### config.mk
export PLATFORM = ihp-sg13g2
export DESIGN_NAME = vend_controller
export DESIGN_NICKNAME = d
export VERILOG_FILES = /design/src/rtl/vend_controller.sv
export SDC_FILE = /design/constraint.sdc
export NUM_CORES = 1
export LEC_CHECK = 0
export BUFFER_PORTS_ARGS = -buffer_cell sg13g2_buf_2
export CAP_MARGIN = 20
export CORE_UTILIZATION = 40
export CTS_BUF_LIST = sg13g2_buf_4 sg13g2_buf_8 sg13g2_buf_16
export DETAILED_ROUTE_END_ITERATION = 12
export PLACE_DENSITY_LB_ADDON = 0.25
export SETUP_SLACK_MARGIN = 0.02
export SLEW_MARGIN = 10
export SYNTH_ARGS = -nofsm -noshare
export SYNTH_HDL_FRONTEND = slang
export SYNTH_SLANG_ARGS = --single-unit
### constraint.sdc
create_clock -name clk -period 2.4 [get_ports clk]
set_input_delay 0.12 -clock clk [delete_from_list [all_inputs] [get_ports clk]]
set_output_delay 0.12 -clock clk [all_outputs]
set_load 0.02 [all_outputs]
### src/rtl/vend_controller.sv
// vend_controller -- coin-operated vending machine controller.
//
// Accepts coins into a credit register, lets the customer pick a priced,
// stocked slot, hands the dispenser a request and pays back any remaining
// credit one coin at a time through the change hopper.
//
// Optional build macro: VEND_TIMEOUT_EN
//   When defined, TIMEOUT_CYC consecutive CREDIT cycles with no coin,
//   selection or cancel strobe refund the credit.
//   When undefined, no inactivity counter exists.
//
// Ports:
//   clk, rst_n                 clock, asynchronous active-low reset
//   coin_valid, coin_code      coin insert strobe and code
//                              (0=5, 1=10, 2=25, 3=50, 4=100, 5=500 cents)
//   sel_valid, sel_idx         slot selection strobe
//   cancel                     refund request strobe
//   cfg_we, restock, cfg_idx,  price write / stock reload of one slot,
//   cfg_price                  honoured only in IDLE
//   vend_valid/idx/ready       dispense handshake
//   chg_valid/code/ready       change-coin handshake
//   credit                     current credit in cents
//   avail, oos                 per-slot purchasable / out-of-service flags
//   coin_rej, sel_deny         one-cycle refusal pulses
//   busy                       high while dispensing or paying change
module vend_controller #(
    parameter int N_ITEMS     = 9,
    parameter int CENTS_W     = 10,
    parameter int MAX_CREDIT  = 500,
    parameter int STOCK_W     = 4,
    parameter int STOCK_INIT  = 8,
    parameter int TIMEOUT_CYC = 1000000,
    localparam int IW = (N_ITEMS > 1) ? $clog2(N_ITEMS) : 1
) (
    input  logic               clk,
    input  logic               rst_n,
    input  logic               coin_valid,
    input  logic [2:0]         coin_code,
    input  logic               sel_valid,
    input  logic [IW-1:0]      sel_idx,
    input  logic               cancel,
    input  logic               cfg_we,
    input  logic               restock,
    input  logic [IW-1:0]      cfg_idx,
    input  logic [CENTS_W-1:0] cfg_price,
    output logic               vend_valid,
    output logic [IW-1:0]      vend_idx,
    input  logic               vend_ready,
    output logic               chg_valid,
    output logic [2:0]         chg_code,
    input  logic               chg_ready,
    output logic [CENTS_W-1:0] credit,
    output logic [N_ITEMS-1:0] avail,
    output logic [N_ITEMS-1:0] oos,
    output logic               coin_rej,
    output logic               sel_deny,
    output logic               busy
);

    typedef enum logic [1:0] {IDLE, CREDIT, VEND, CHANGE} state_t;

    state_t state, state_nx;

    logic [CENTS_W-1:0] price [N_ITEMS];
    logic [STOCK_W-1:0] stock [N_ITEMS];

    logic [CENTS_W-1:0] credit_nx;
    logic [IW-1:0]      vend_idx_nx;
    logic               coin_rej_nx, sel_deny_nx;
    logic               vend_done, cfg_ok;

    logic [CENTS_W:0]   coin_val, coin_sum;
    logic               code_ok, coin_take;
    logic               sel_hit, sel_take;
    logic [CENTS_W-1:0] sel_price;
    logic [CENTS_W-1:0] chg_val;
    logic               activity, timeout;

    assign activity = coin_valid || sel_valid || cancel;

    // ------------------------------------------------------------------
    // Inactivity timeout (optional)
    // ------------------------------------------------------------------
`ifdef VEND_TIMEOUT_EN
    localparam int TW = $clog2(TIMEOUT_CYC + 1);
    logic [TW-1:0] idle_cnt;

    // Fires on the TIMEOUT_CYC-th quiet CREDIT cycle so the FSM is in
    // CHANGE right after that many quiet clocks.
    assign timeout = (state == CREDIT) && !activity &&
                     (idle_cnt == TW'(TIMEOUT_CYC - 1));

    always_ff @(posedge clk or negedge rst_n) begin
        if (!rst_n)
            idle_cnt <= '0;
        else if (state != CREDIT || activity || timeout)
            idle_cnt <= '0;
        else
            idle_cnt <= idle_cnt + TW'(1);
    end
`else
    assign timeout = 1'b0;
`endif

    // ------------------------------------------------------------------
    // Decodes of registered state
    // ------------------------------------------------------------------
    always_comb begin
        for (int i = 0; i < N_ITEMS; i++) begin
            oos[i]   = (price[i] == '0) || (stock[i] == '0);
            avail[i] = (price[i] != '0) && (stock[i] != '0) && (credit >= price[i]);
        end
    end

    assign vend_valid = (state == VEND);
    assign busy       = (state == VEND) || (state == CHANGE);
    // Coins are multiples of 5, so a sub-nickel remainder cannot be paid.
    assign chg_valid  = (state == CHANGE) && (credit >= CENTS_W'(5));

    // Greedy change coin: largest denomination not above the credit.
    always_comb begin
        chg_code = 3'd0;
        chg_val  = CENTS_W'(5);
        if (credit >= CENTS_W'(100)) begin
            chg_code = 3'd4; chg_val = CENTS_W'(100);
        end else if (credit >= CENTS_W'(50)) begin
            chg_code = 3'd3; chg_val = CENTS_W'(50);
        end else if (credit >= CENTS_W'(25)) begin
            chg_code = 3'd2; chg_val = CENTS_W'(25);
        end else if (credit >= CENTS_W'(10)) begin
            chg_code = 3'd1; chg_val = CENTS_W'(10);
        end
    end

    always_comb begin
        code_ok  = 1'b1;
        coin_val = '0;
        case (coin_code)
            3'd0:    coin_val = (CENTS_W+1)'(5);
            3'd1:    coin_val = (CENTS_W+1)'(10);
            3'd2:    coin_val = (CENTS_W+1)'(25);
            3'd3:    coin_val = (CENTS_W+1)'(50);
            3'd4:    coin_val = (CENTS_W+1)'(100);
            3'd5:    coin_val = (CENTS_W+1)'(500);
            default: code_ok  = 1'b0;
        endcase
    end

    // Selection lookup without indexing past N_ITEMS.
    always_comb begin
        sel_hit   = 1'b0;
        sel_price = '0;
        for (int i = 0; i < N_ITEMS; i++) begin
            if (sel_idx == IW'(i)) begin
                sel_hit   = avail[i];
                sel_price = price[i];
            end
        end
    end

    // ------------------------------------------------------------------
    // Next-state logic. Priority cancel > selection > coin: a coin arriving
    // alongside either other strobe is refused, whatever the state.
    // ------------------------------------------------------------------
    always_comb begin
        state_nx    = state;
        credit_nx   = credit;
        vend_idx_nx = vend_idx;
        vend_done   = 1'b0;
        cfg_ok      = 1'b0;

        coin_sum  = {1'b0, credit} + coin_val;
        coin_take = coin_valid && !cancel && !sel_valid && code_ok &&
                    (state == IDLE || state == CREDIT) &&
                    (coin_sum <= (CENTS_W+1)'(MAX_CREDIT));
        sel_take  = sel_valid && !cancel && (state == CREDIT) && sel_hit;

        coin_rej_nx = coin_valid && !coin_take;
        sel_deny_nx = sel_valid && !sel_take;

        case (state)
            IDLE: begin
                cfg_ok = 1'b1;
                if (coin_take) begin
                    credit_nx = coin_sum[CENTS_W-1:0];
                    state_nx  = CREDIT;
                end
            end
            CREDIT: begin
                if (cancel || timeout) begin
                    state_nx = CHANGE;
                end else if (sel_take) begin
                    credit_nx   = credit - sel_price;
                    vend_idx_nx = sel_idx;
                    state_nx    = VEND;
                end else if (coin_take) begin
                    credit_nx = coin_sum[CENTS_W-1:0];
                end
            end
            VEND: begin
                if (vend_ready) begin
                    vend_done = 1'b1;
                    state_nx  = (credit != '0) ? CHANGE : IDLE;
                end
            end
            CHANGE: begin
                if (!chg_valid) begin
                    // Unpayable remainder (odd price) is kept by the machine.
                    credit_nx = '0;
                    state_nx  = IDLE;
                end else if (chg_ready) begin
                    credit_nx = credit - chg_val;
                    if (credit == chg_val)
                        state_nx = IDLE;
                end
            end
            default: state_nx = IDLE;
        endcase
    end

    // ------------------------------------------------------------------
    // Registers
    // ------------------------------------------------------------------
    always_ff @(posedge clk or negedge rst_n) begin
        if (!rst_n) begin
            state    <= IDLE;
            credit   <= '0;
            vend_idx <= '0;
            coin_rej <= 1'b0;
            sel_deny <= 1'b0;
            for (int i = 0; i < N_ITEMS; i++) begin
                price[i] <= '0;
                stock[i] <= STOCK_W'(STOCK_INIT);
            end
        end else begin
            state    <= state_nx;
            credit   <= credit_nx;
            vend_idx <= vend_idx_nx;
            coin_rej <= coin_rej_nx;
            sel_deny <= sel_deny_nx;
            // cfg_ok (IDLE) and vend_done (VEND) never coincide.
            for (int i = 0; i < N_ITEMS; i++) begin
                if (cfg_ok && cfg_we && cfg_idx == IW'(i))
                    price[i] <= cfg_price;
                if (cfg_ok && restock && cfg_idx == IW'(i))
                    stock[i] <= STOCK_W'(STOCK_INIT);
                else if (vend_done && vend_idx == IW'(i))
                    stock[i] <= stock[i] - STOCK_W'(1);
            end
        end
    end

endmodule

==> run metrics, run 1 <==
post-synth top area share 0.359; Metal4 WL 2410 um; Startpoint Class flop; fin area 22900 um^2; Register-to-Register Path Depth 15; Chip Width about 260 um; clock slew at reported path FFs ~0.030 ns; worst slew pin tran roughly 0.47 ns; post-route ant nets 0; die height around 260 um; total CTS buffers 49; number of global-route vias before repair 10800; dominant cell type by area after synthesis dfrbpq_1; GP Congestion around 0.53; post-synthesis instance total 1374; final setup violation count 0; Initial Util 0.405; first-pass GRT wire length around 78000 um; total vias in the final route 11100; Clk Latency, worst-skew pair ~0.37 ns; Layout Cells excl Fill between 1500 and 2000; WL/cell ~32 um; DRC Markers 0; CP Data Required Time roughly 2.6 ns; Sink Count ~140; Tmin final between 2 and 2.5 ns; failing checks fanout limit; # IOs 70; crit share post-route 0.954; mapped cell area between 15000 and 20000 um^2; Root Driver buf_8; most common cell in the netlist dfrbpq_1; routed length on Metal3 around 24000 um; share of layout cells above drive strength 1 0.120; CTS tree done; multi-input combinational cell area around 11000 um^2; area grow syn2layout 16.3%; Seq/Total Area, Yosys 0.359; fmax ~440 MHz; final-layout fill cell count roughly 3000; worst setup path class flop to flop; row count slightly below 60; Worst R2R Start credit[3]$_DFFE_PN0P_; DP Area 20700 um^2; Distinct cells, synth 38; largest net degree at the start of global routing 17; DR vias/cell approximately 6.8; max-fanout violation count 1; First-pass DRT Iterations 7; crit path capture type flop; syn avg cell area between 10 and 15 um^2; clk_skew 0.0105 ns; final setup TNS 0 ns; Port Buffers about 70; GRT overflow 0; Core ar. approximately 49000 um^2; Post-Route Utilization 0.471; syn nets between 1000 and 1500; CTS max path bufs 3; ys flop type dfrbpq_1; peak supply drop around 15000 uV; # Taps 0; top post-synthesis cells by count dfrbpq_1, nor2_1, o21ai_1; warnings from Yosys 1; status finished with violations; die area roughly 66000 um^2; Max-slew headroom 0.814; Synth Register Bits between 100 and 150; main area contributors after synthesis dfrbpq_1, mux2_1, o21ai_1; antenna violations before repair 0; Hold WC Path Type primary input to asynchronous set/reset pin; endpoints failing hold 0; Post-DP HPWL ~42000 um; layout net count around 1600; number of max-cap violations 0; crit path DAT about 2.5 ns; gr usage total 0.104; DRT Metal2 WL 25600 um; routed wire length roughly 53000 um; reg2reg end credit[1]$_DFFE_PN0P_; Max FO, Critical Path 8; RSZ-0062 raised after global routing false; FF-to-FF setup slack 0.11 ns; initial DRC count 917; PnR Total Power 13900 uW; Final Slew Violations 0; Lkg Pwr between 1.5 and 2 uW; CTS H-tree lvls 5; sequential cell area 7060 um^2; cell count after placement around 1500; pwr dens between 600 and 700 nW/um^2; n_diodes 0
==> power by group <==
group | total, uW | internal (uW) | switching, uW
registers | 5070 | 4380 | 696
logic | 5930 | 2470 | 3460
clock network | 2920 | 2000 | 922
==> per-layer routing <==
layer,part of all wire,GRT usage,vias up
Metal5,0.0034,0,-
Metal4,0.046,0.00118,19
Metal3,0.47,0.173,407
Metal2,0.49,0.247,5251
Metal1,-,-,5414
==> flip-flops by register name (all words and copies together), names as in the netlist <==
name and flops:
state 2, sel_deny 1, credit 10, price 90, vend_idx 4, stock 36, coin_rej 1
==> critical path, cell delays in order (launching register included) <==
cell and delay, ns:
dfrbpq_2 0.25, inv_2 0.07, buf_2 0.14, buf_1 0.12, a221oi_1 0.09, nand2b_1 0.16, a22oi_1 0.19, o21ai_1 0.12
nor4_2 0.13, nand3_1 0.18, buf_4 0.14, and3_2 0.13, buf_4 0.10, a221oi_1 0.14, nand2b_1 0.11, a22oi_1 0.08
==> through the flow <==
step	setup WS [ns]	hold WS, ns
6_report	0.111	0.0284
5_1_grt	0.0207	0.0336
4_1_cts	0.0290	0.0115
3_5_place_dp	0.00556	0.282
3_3_place_gp	0.0444	0.284
2_1_floorplan	0.169	0.207
==> worst max path at each step <==
stage	slack, ns	to	cells after the start	from
2_1_floorplan	0.17	credit[4]$_DFFE_PN0P_	16	credit[1]$_DFFE_PN0P_
3_3_place_gp	0.04	vend_idx[1]$_DFFE_PN0P_	13	credit[3]$_DFFE_PN0P_
3_5_place_dp	0.006	credit[7]$_DFFE_PN0P_	14	sel_idx[0]
4_1_cts	0.03	credit[1]$_DFFE_PN0P_	14	price[20]$_DFFE_PN0P_
5_1_grt	0.02	credit[5]$_DFFE_PN0P_	15	credit[7]$_DFFE_PN0P_
6_report	0.11	credit[1]$_DFFE_PN0P_	15	credit[3]$_DFFE_PN0P_
==> cell usage in the layout, fill, tap and decap left out, types with 4 or more instances in the layout <==
cell type | Yosys | routed
inv_2 | 5 | 6
nor2_1 | 121 | 121
a21oi_1 | 68 | 68
dfrbpq_1 | 144 | 139
nor2_2 | 4 | 4
nor4_2 | 1 | 9
buf_16 | 2 | 16
dlygate4sd3_1 | 0 | 15
nor3_1 | 55 | 53
nand3b_1 | 8 | 8
nand3_1 | 45 | 45
or4_1 | 9 | 9
nand4_1 | 12 | 12
nor2b_1 | 75 | 74
buf_2 | 19 | 101
a21o_1 | 25 | 25
xnor2_1 | 44 | 44
buf_1 | 89 | 176
a221oi_1 | 47 | 47
dfrbpq_2 | 0 | 5
a22oi_1 | 45 | 45
nand2_1 | 80 | 80
nor3_2 | 2 | 4
o21ai_1 | 117 | 117
and3_1 | 8 | 8
nand2b_1 | 66 | 66
mux2_1 | 106 | 106
buf_8 | 5 | 34
nor4_1 | 37 | 29
xor2_1 | 10 | 10
inv_1 | 58 | 72
buf_4 | 5 | 9
or3_1 | 14 | 14
or2_1 | 20 | 20
and2_1 | 20 | 20
==> timing repair <==
item                                   in CTS  in global routing
endpoints found under the hold margin      17                  1
pin swaps                                   0                 21
setup buffers                               0                 18
hold buffers                               14                  1
resized for setup                           1                 31
setup endpoints to repair                   1                 17
==> layout make-up <==
type,instances,share of cell area
flip-flops and latches,144,0.309
multi-input cells,1047,0.493
clock buffers,49,0.0658
repair buffers,302,0.113
inverters,63,0.0157
clock inverters,16,0.00381
==> kinds of logic (layout without fill, tap and decap cells) <==
group | after synthesis | in the layout | share of synthesized area
AOI/OAI and AO/OA | 304 | 304 | 0.163
DFF | 144 | 144 | 0.359
muxes | 107 | 107 | 0.0998
xor gates and xnor gates | 54 | 54 | 0.0399
and+or+nand+nor | 582 | 582 | 0.265
buffers and inverters | 183 | 430 | 0.0738
(Power assumes the default switching activity.)
==> run 2, diff against run 1 <==
CORE_MARGIN = 20   (was not set)
MAX_ROUTING_LAYER = Metal4   (was not set)
==> run 2 against run 1 <==
  * The flow still finishes with violations (fanout limit)
  * Count of clock-buffer cells in the layout unchanged
  * Combinational power fell by 1%
  * Clock power barely moved
  * Sequential share of layout area up 0.25 points
  * Sequential power is essentially flat
  * Register-to-register slack lost 0.03 ns
  * Critical path depth unchanged
  * Die area is 3.9% higher
  * Final area is 0.75% lower
  * Largest cell class unchanged
==> run metrics, run 2 (synthesis results as in run 1) <==
First-pass DRT Iterations 5; Layout Cells excl Fill between 1500 and 2000; Startpoint Class flop; share of layout cells above drive strength 1 0.116; routed wire length 53200 um; DRC Markers 0; # Taps 0; worst slew pin tran around 0.45 ns; GP Congestion 0.646; Post-DP HPWL 42400 um; Lkg Pwr 1.68 uW; gr usage total 0.137; largest net degree at the start of global routing 17; most frequent cells in the layout buf_1, dfrbpq_1, nor2_1, o21ai_1, mux2_1; clk_skew between 0.006 and 0.007 ns; Register-to-Register Path Depth 15; Hold WC Path Type primary input to flop; Metal4 WL 3640 um; uppermost layer routed Metal4; row count 57; CP Data Required Time ~2.6 ns; final setup TNS 0 ns; Root Driver buf_8; clock slew at reported path FFs approximately 0.030 ns; number of flip-flops in the largest register 90; fmax ~430 MHz; FF-to-FF setup slack just over 0.08 ns; peak supply drop around 13000 uV; post-route ant nets 0; reg2reg end credit[7]$_DFFE_PN0P_; final-layout fill cell count ~2900; die area just under 70000 um^2; final hold slack 0.0320 ns; Sink Count approximately 140; number of global-route vias before repair 10800; DR vias/cell 6.91; clock share of power 0.209; Tmin final roughly 2.3 ns; WL/cell roughly 33 um; Max FO, Critical Path 7; CTS tree done; dpl ws -0.0334 ns; DRT Metal2 WL roughly 25000 um; Switch Pwr a little over 5000 uW; area grow syn2layout 15.4%; GRT overflow 0; Max-slew headroom 0.820; initial DRC count roughly 860; routed length on Metal3 roughly 25000 um; Sw Share 0.364; endpoints failing hold 0; crit path capture type flop; number of max-cap violations 0; cell count after placement about 1500; first-pass GRT wire length about 78000 um; pwr dens 610 nW/um^2; Chip Width 262 um; commonest non-fill, non-tap cell in the layout buf_1; Top reg by flops price; total vias in the final route between 10000 and 15000; crit path DAT about 2.5 ns; Hold Path Depth 3; largest registers price: 90 flops, stock: 36 flops, credit: 10 flops; crit share post-route 0.965; setup ws final roughly 0.083 ns; PnR Total Power roughly 14000 uW; total CTS buffers 49; Core ar. approximately 48000 um^2; worst setup path class flop to flop; n_diodes 0; Hold EP stock[33]$_DFFE_PN0P_; final setup violation count 0; die height 262 um; antenna violations before repair 0; Final Slew Violations 0; Pint slightly below 9000 uW; Gate power share 0.423; Port Buffers a little under 70; critical hold path startpoint cfg_idx[2]; max-fanout violation count 1; Initial Util 0.412; failing checks fanout limit; power share of the sequential group 0.368; Clk Latency, worst-skew pair ~0.37 ns; # IOs 70; layout net count ~1600; CTS max path bufs 3; status finished with violations; Worst R2R Start credit[1]$_DFFE_PN0P_; CTS H-tree lvls 5
run 2: cell types whose count changed in the layout (fill, tap and decap cells not counted), moves of 2 or more:
cell           before  now
buf_2             101   99
dlygate4sd3_1      15   12
nor4_1             29   33
dfrbpq_1          139  137
dfrbpq_2            5    7
nor4_2              9    5
buf_4               9    4
run 2: power groups by stage:
stage	Clock (uW)	Combinational (uW)	Sequential (uW)
6_report	2900	5860	5090
5_1_grt	3020	6370	5170
4_1_cts	2910	5660	5070
3_5_place_dp	0	5600	5090
3_3_place_gp	0	5580	5080
2_1_floorplan	0	3840	4780
run 2: worst max-delay path, cell delays in order (launching register included):
cell and delay, ns:
dfrbpq_1 0.24, buf_2 0.17, nor2b_1 0.13, a21oi_1 0.05, a221oi_1 0.12, nor4_1 0.13
o21ai_1 0.18, nand4_1 0.18, a21o_1 0.15, nand3_1 0.07, buf_4 0.12, and3_2 0.20
buf_2 0.12, buf_2 0.10, o21ai_1 0.06, a221oi_1 0.13
run 2: routing by layer:
metal | vias to the layer above | track usage
Metal5 | - | -
Metal4 | 0 | 0.00535
Metal3 | 532 | 0.166
Metal2 | 5197 | 0.231
Metal1 | 5395 | -
run 2: per-stage QoR:
step	instance area, um^2	util
finish	22700	0.476
global route	22700	0.476
CTS	22400	0.470
detailed placement	20600	0.433
global placement	20600	0.433
floorplan	19700	-
run 2: how the worst max path moves through the flow:
stage	startpoint	end
6_report	credit[1]$_DFFE_PN0P_	credit[7]$_DFFE_PN0P_
5_1_grt	credit[1]$_DFFE_PN0P_	credit[6]$_DFFE_PN0P_
4_1_cts	price[22]$_DFFE_PN0P_	credit[4]$_DFFE_PN0P_
3_5_place_dp	price[22]$_DFFE_PN0P_	credit[4]$_DFFE_PN0P_
3_3_place_gp	price[20]$_DFFE_PN0P_	credit[4]$_DFFE_PN0P_
2_1_floorplan	credit[1]$_DFFE_PN0P_	credit[4]$_DFFE_PN0P_
run 2: cell type report:
cell class / instances / area (um^2) / area share
inverter: 63 / 354 / 0.0156
clock inverter: 16 / 87.1 / 0.00384
clock buffer: 49 / 1500 / 0.0663
multi-input combinational: 1047 / 11200 / 0.495
timing repair buffer: 292 / 2450 / 0.108
sequential: 144 / 7070 / 0.311
run 2: repair_timing:
item / 4_1_cts / 5_1_grt
pin swaps: 0 / 26
gates resized for setup: 1 / 23
setup endpoints to repair: 12 / 16
hold buffers: 12 / 0
setup buffers: 0 / 22
hold endpoints to repair: 20 / 0
==> run 3, diff against run 2 <==
==> constraint.sdc (replaced) <==
create_clock -name clk -period 2.4 [get_ports clk]
set_input_delay 0.12 -clock clk [delete_from_list [all_inputs] [get_ports clk]]
set_output_delay 0.12 -clock clk [all_outputs]
set_load 0.05 [all_outputs]
==> run 3 against run 2 <==
  * The run still ends with fanout limit unresolved
  * Clock skew grew 0.0033 ns
  * Count of clock-buffer cells in the layout is the same
  * Critical endpoint unchanged
  * Largest cell class unchanged
  * First-iteration DRC count shrank 7.4%
  * Via count grew 0.76%
  * Non-clock buffer count shrank 3
  * Die area is the same
  * Cell count shrank 0.19%
  * Fmax grew 1.9%
==> run metrics, run 3 (synthesis results as in run 1) <==
Sink Count 144; Lkg Pwr ~1.7 uW; worst slew pin tran ~0.43 ns; pwr dens 638 nW/um^2; clock slew at reported path FFs ~0.03 ns; CP max-delay cell a221oi_1; Final Slew Violations 0; Port Buffers between 60 and 70; first-pass GRT wire length 79100 um; worst setup path class flop to flop; Post-DP HPWL 42600 um; DRC Markers 0; critical-path cell list nor2b_1 > a221oi_1 > a221oi_1 > o21ai_1 > a221oi_1 > nand3_1 > a21o_1 > nand3_1 > buf_4 > and3_2 > buf_4 > buf_1 > o21ai_1 > a221oi_1; peak supply drop a little over 8000 uV; total CTS buffers about 50; antenna violations before repair 0; status finished with violations; # Taps 0; crit path DAT about 2.5 ns; GP Congestion roughly 0.69; Bufs and invs on worst path 3; Clk Latency, worst-skew pair around 0.38 ns; CTS max path bufs 3; failing checks fanout limit; Initial Util 0.412; WL/cell 33.2 um; delay of the slowest critical-path stage 0.31 ns; endpoints failing hold 0; Chip Width roughly 260 um; fmax about 440 MHz; GRT overflow 0; crit share post-route 0.947; Tmin final 2.27 ns; area grow syn2layout 15.7%; crit path capture type flop; layout net count 1624; CTS H-tree lvls 5; max-fanout violation count 1; post-route ant nets 0; # IOs 70; gr usage total 0.139; CTS tree done; number of flip-flops in the largest register 90; First-pass DRT Iterations 5; Top reg by flops price; number of global-route vias before repair 11000; row count 57; Max FO, Critical Path 8; most frequent cells in the layout buf_1, dfrbpq_1, nor2_1, o21ai_1, mux2_1; die height about 260 um; DR vias/cell roughly 7.0; DP Area 20800 um^2; final setup violation count 0; largest registers price: 90 flops, stock: 36 flops, credit: 10 flops; final setup TNS 0 ns; final hold slack approximately 0.047 ns; clk_skew just over 0.01 ns; CP Data Required Time between 2 and 3 ns; Root Driver buf_8; FF-to-FF setup slack 0.13 ns; CP delay by family, top compound AO/OA/AOI/OAI gates; routed wire length between 50000 and 60000 um; total vias in the final route between 10000 and 15000; fin area between 20000 and 25000 um^2; largest net degree at the start of global routing 17; die area around 70000 um^2; Core ar. between 40000 and 50000 um^2; Max-slew headroom 0.830; n_diodes 0; Post-Route Utilization 0.477; Hold WC Path Type primary input to flop; number of max-cap violations 0; CP most frequent cell a221oi_1; initial DRC count 800; Startpoint Class flop; commonest non-fill, non-tap cell in the layout buf_1; share of layout cells above drive strength 1 0.120
==> run 3: changes by cell type in the layout (fill, tap and decap cells not counted), sizes merged <==
cell	change
buf	-3
==> run 3: worst register-to-register path, stage delays in order, from the launching register on <==
cell and delay, ns:
dfrbpq_2 0.24, nor2b_1 0.12, a221oi_1 0.05, a221oi_1 0.31
o21ai_1 0.15, a221oi_1 0.24, nand3_1 0.13, a21o_1 0.13
nand3_1 0.06, buf_4 0.12, and3_2 0.19, buf_4 0.13
buf_1 0.09, o21ai_1 0.05, a221oi_1 0.13
==> run 3: stage by stage <==
stage	std cells	total power, uW	setup WS, ns
after floorplan	1374	9320	0.0211
after global placement	1519	11300	0.0363
after detailed placement	1519	11400	0.0153
after CTS	1596	14300	0.0565
after global routing	1608	15300	-0.00842
final	1608	14500	0.127
==> run 3: routing by layer <==
layer	track usage	wire (um)	part of all wire	vias to the layer above
Metal5	-	0	0	-
Metal3	0.168	24900	0.47	485
Metal4	0.00428	3160	0.059	0
Metal1	-	-	-	5388
Metal2	0.236	25400	0.47	5335
==> run 3: final cells by class <==
type / instances / area, um^2
fillers: 2842 / 24900
multi-input cells: 1047 / 11200
flip-flops and latches: 144 / 7070
repair buffers: 289 / 2510
clock buffers: 49 / 1500
inverters: 63 / 356
clock inverters: 16 / 87.1
==> run 3: report_power, final <==
group | switching (uW) | internal [uW]
logic | 4020 | 2460
clock network | 925 | 2000
registers | 733 | 4390
total | 5680 | 8840
==> run 3: path summary, 6_finish.rpt <==
| check | startpoint | end | cells after the start |
|---|---|---|---|
| min | cfg_idx[2] | stock[32]$_DFFE_PN0P_ | 3 |
| min reg2reg | stock[25]$_DFFE_PN0P_ | stock[25]$_DFFE_PN0P_ | 2 |
| max | credit[2]$_DFFE_PN0P_ | credit[7]$_DFFE_PN0P_ | 14 |
| min in group asynchronous | rst_n | price[40]$_DFFE_PN0P_ | 2 |
| max in group asynchronous | rst_n | price[56]$_DFFE_PN0P_ | 4 |
| max reg2reg | credit[2]$_DFFE_PN0P_ | credit[7]$_DFFE_PN0P_ | 14 |
==> run 3: timing repair <==
item | 4_1_cts | 5_1_grt
endpoints found under the setup margin | 4 | 11
hold endpoints to repair | 25 | 0
pin swaps | 0 | 19
cloned | 0 | 0
setup buffers | 0 | 12
gates resized for setup | 1 | 11
hold buffers | 12 | 0
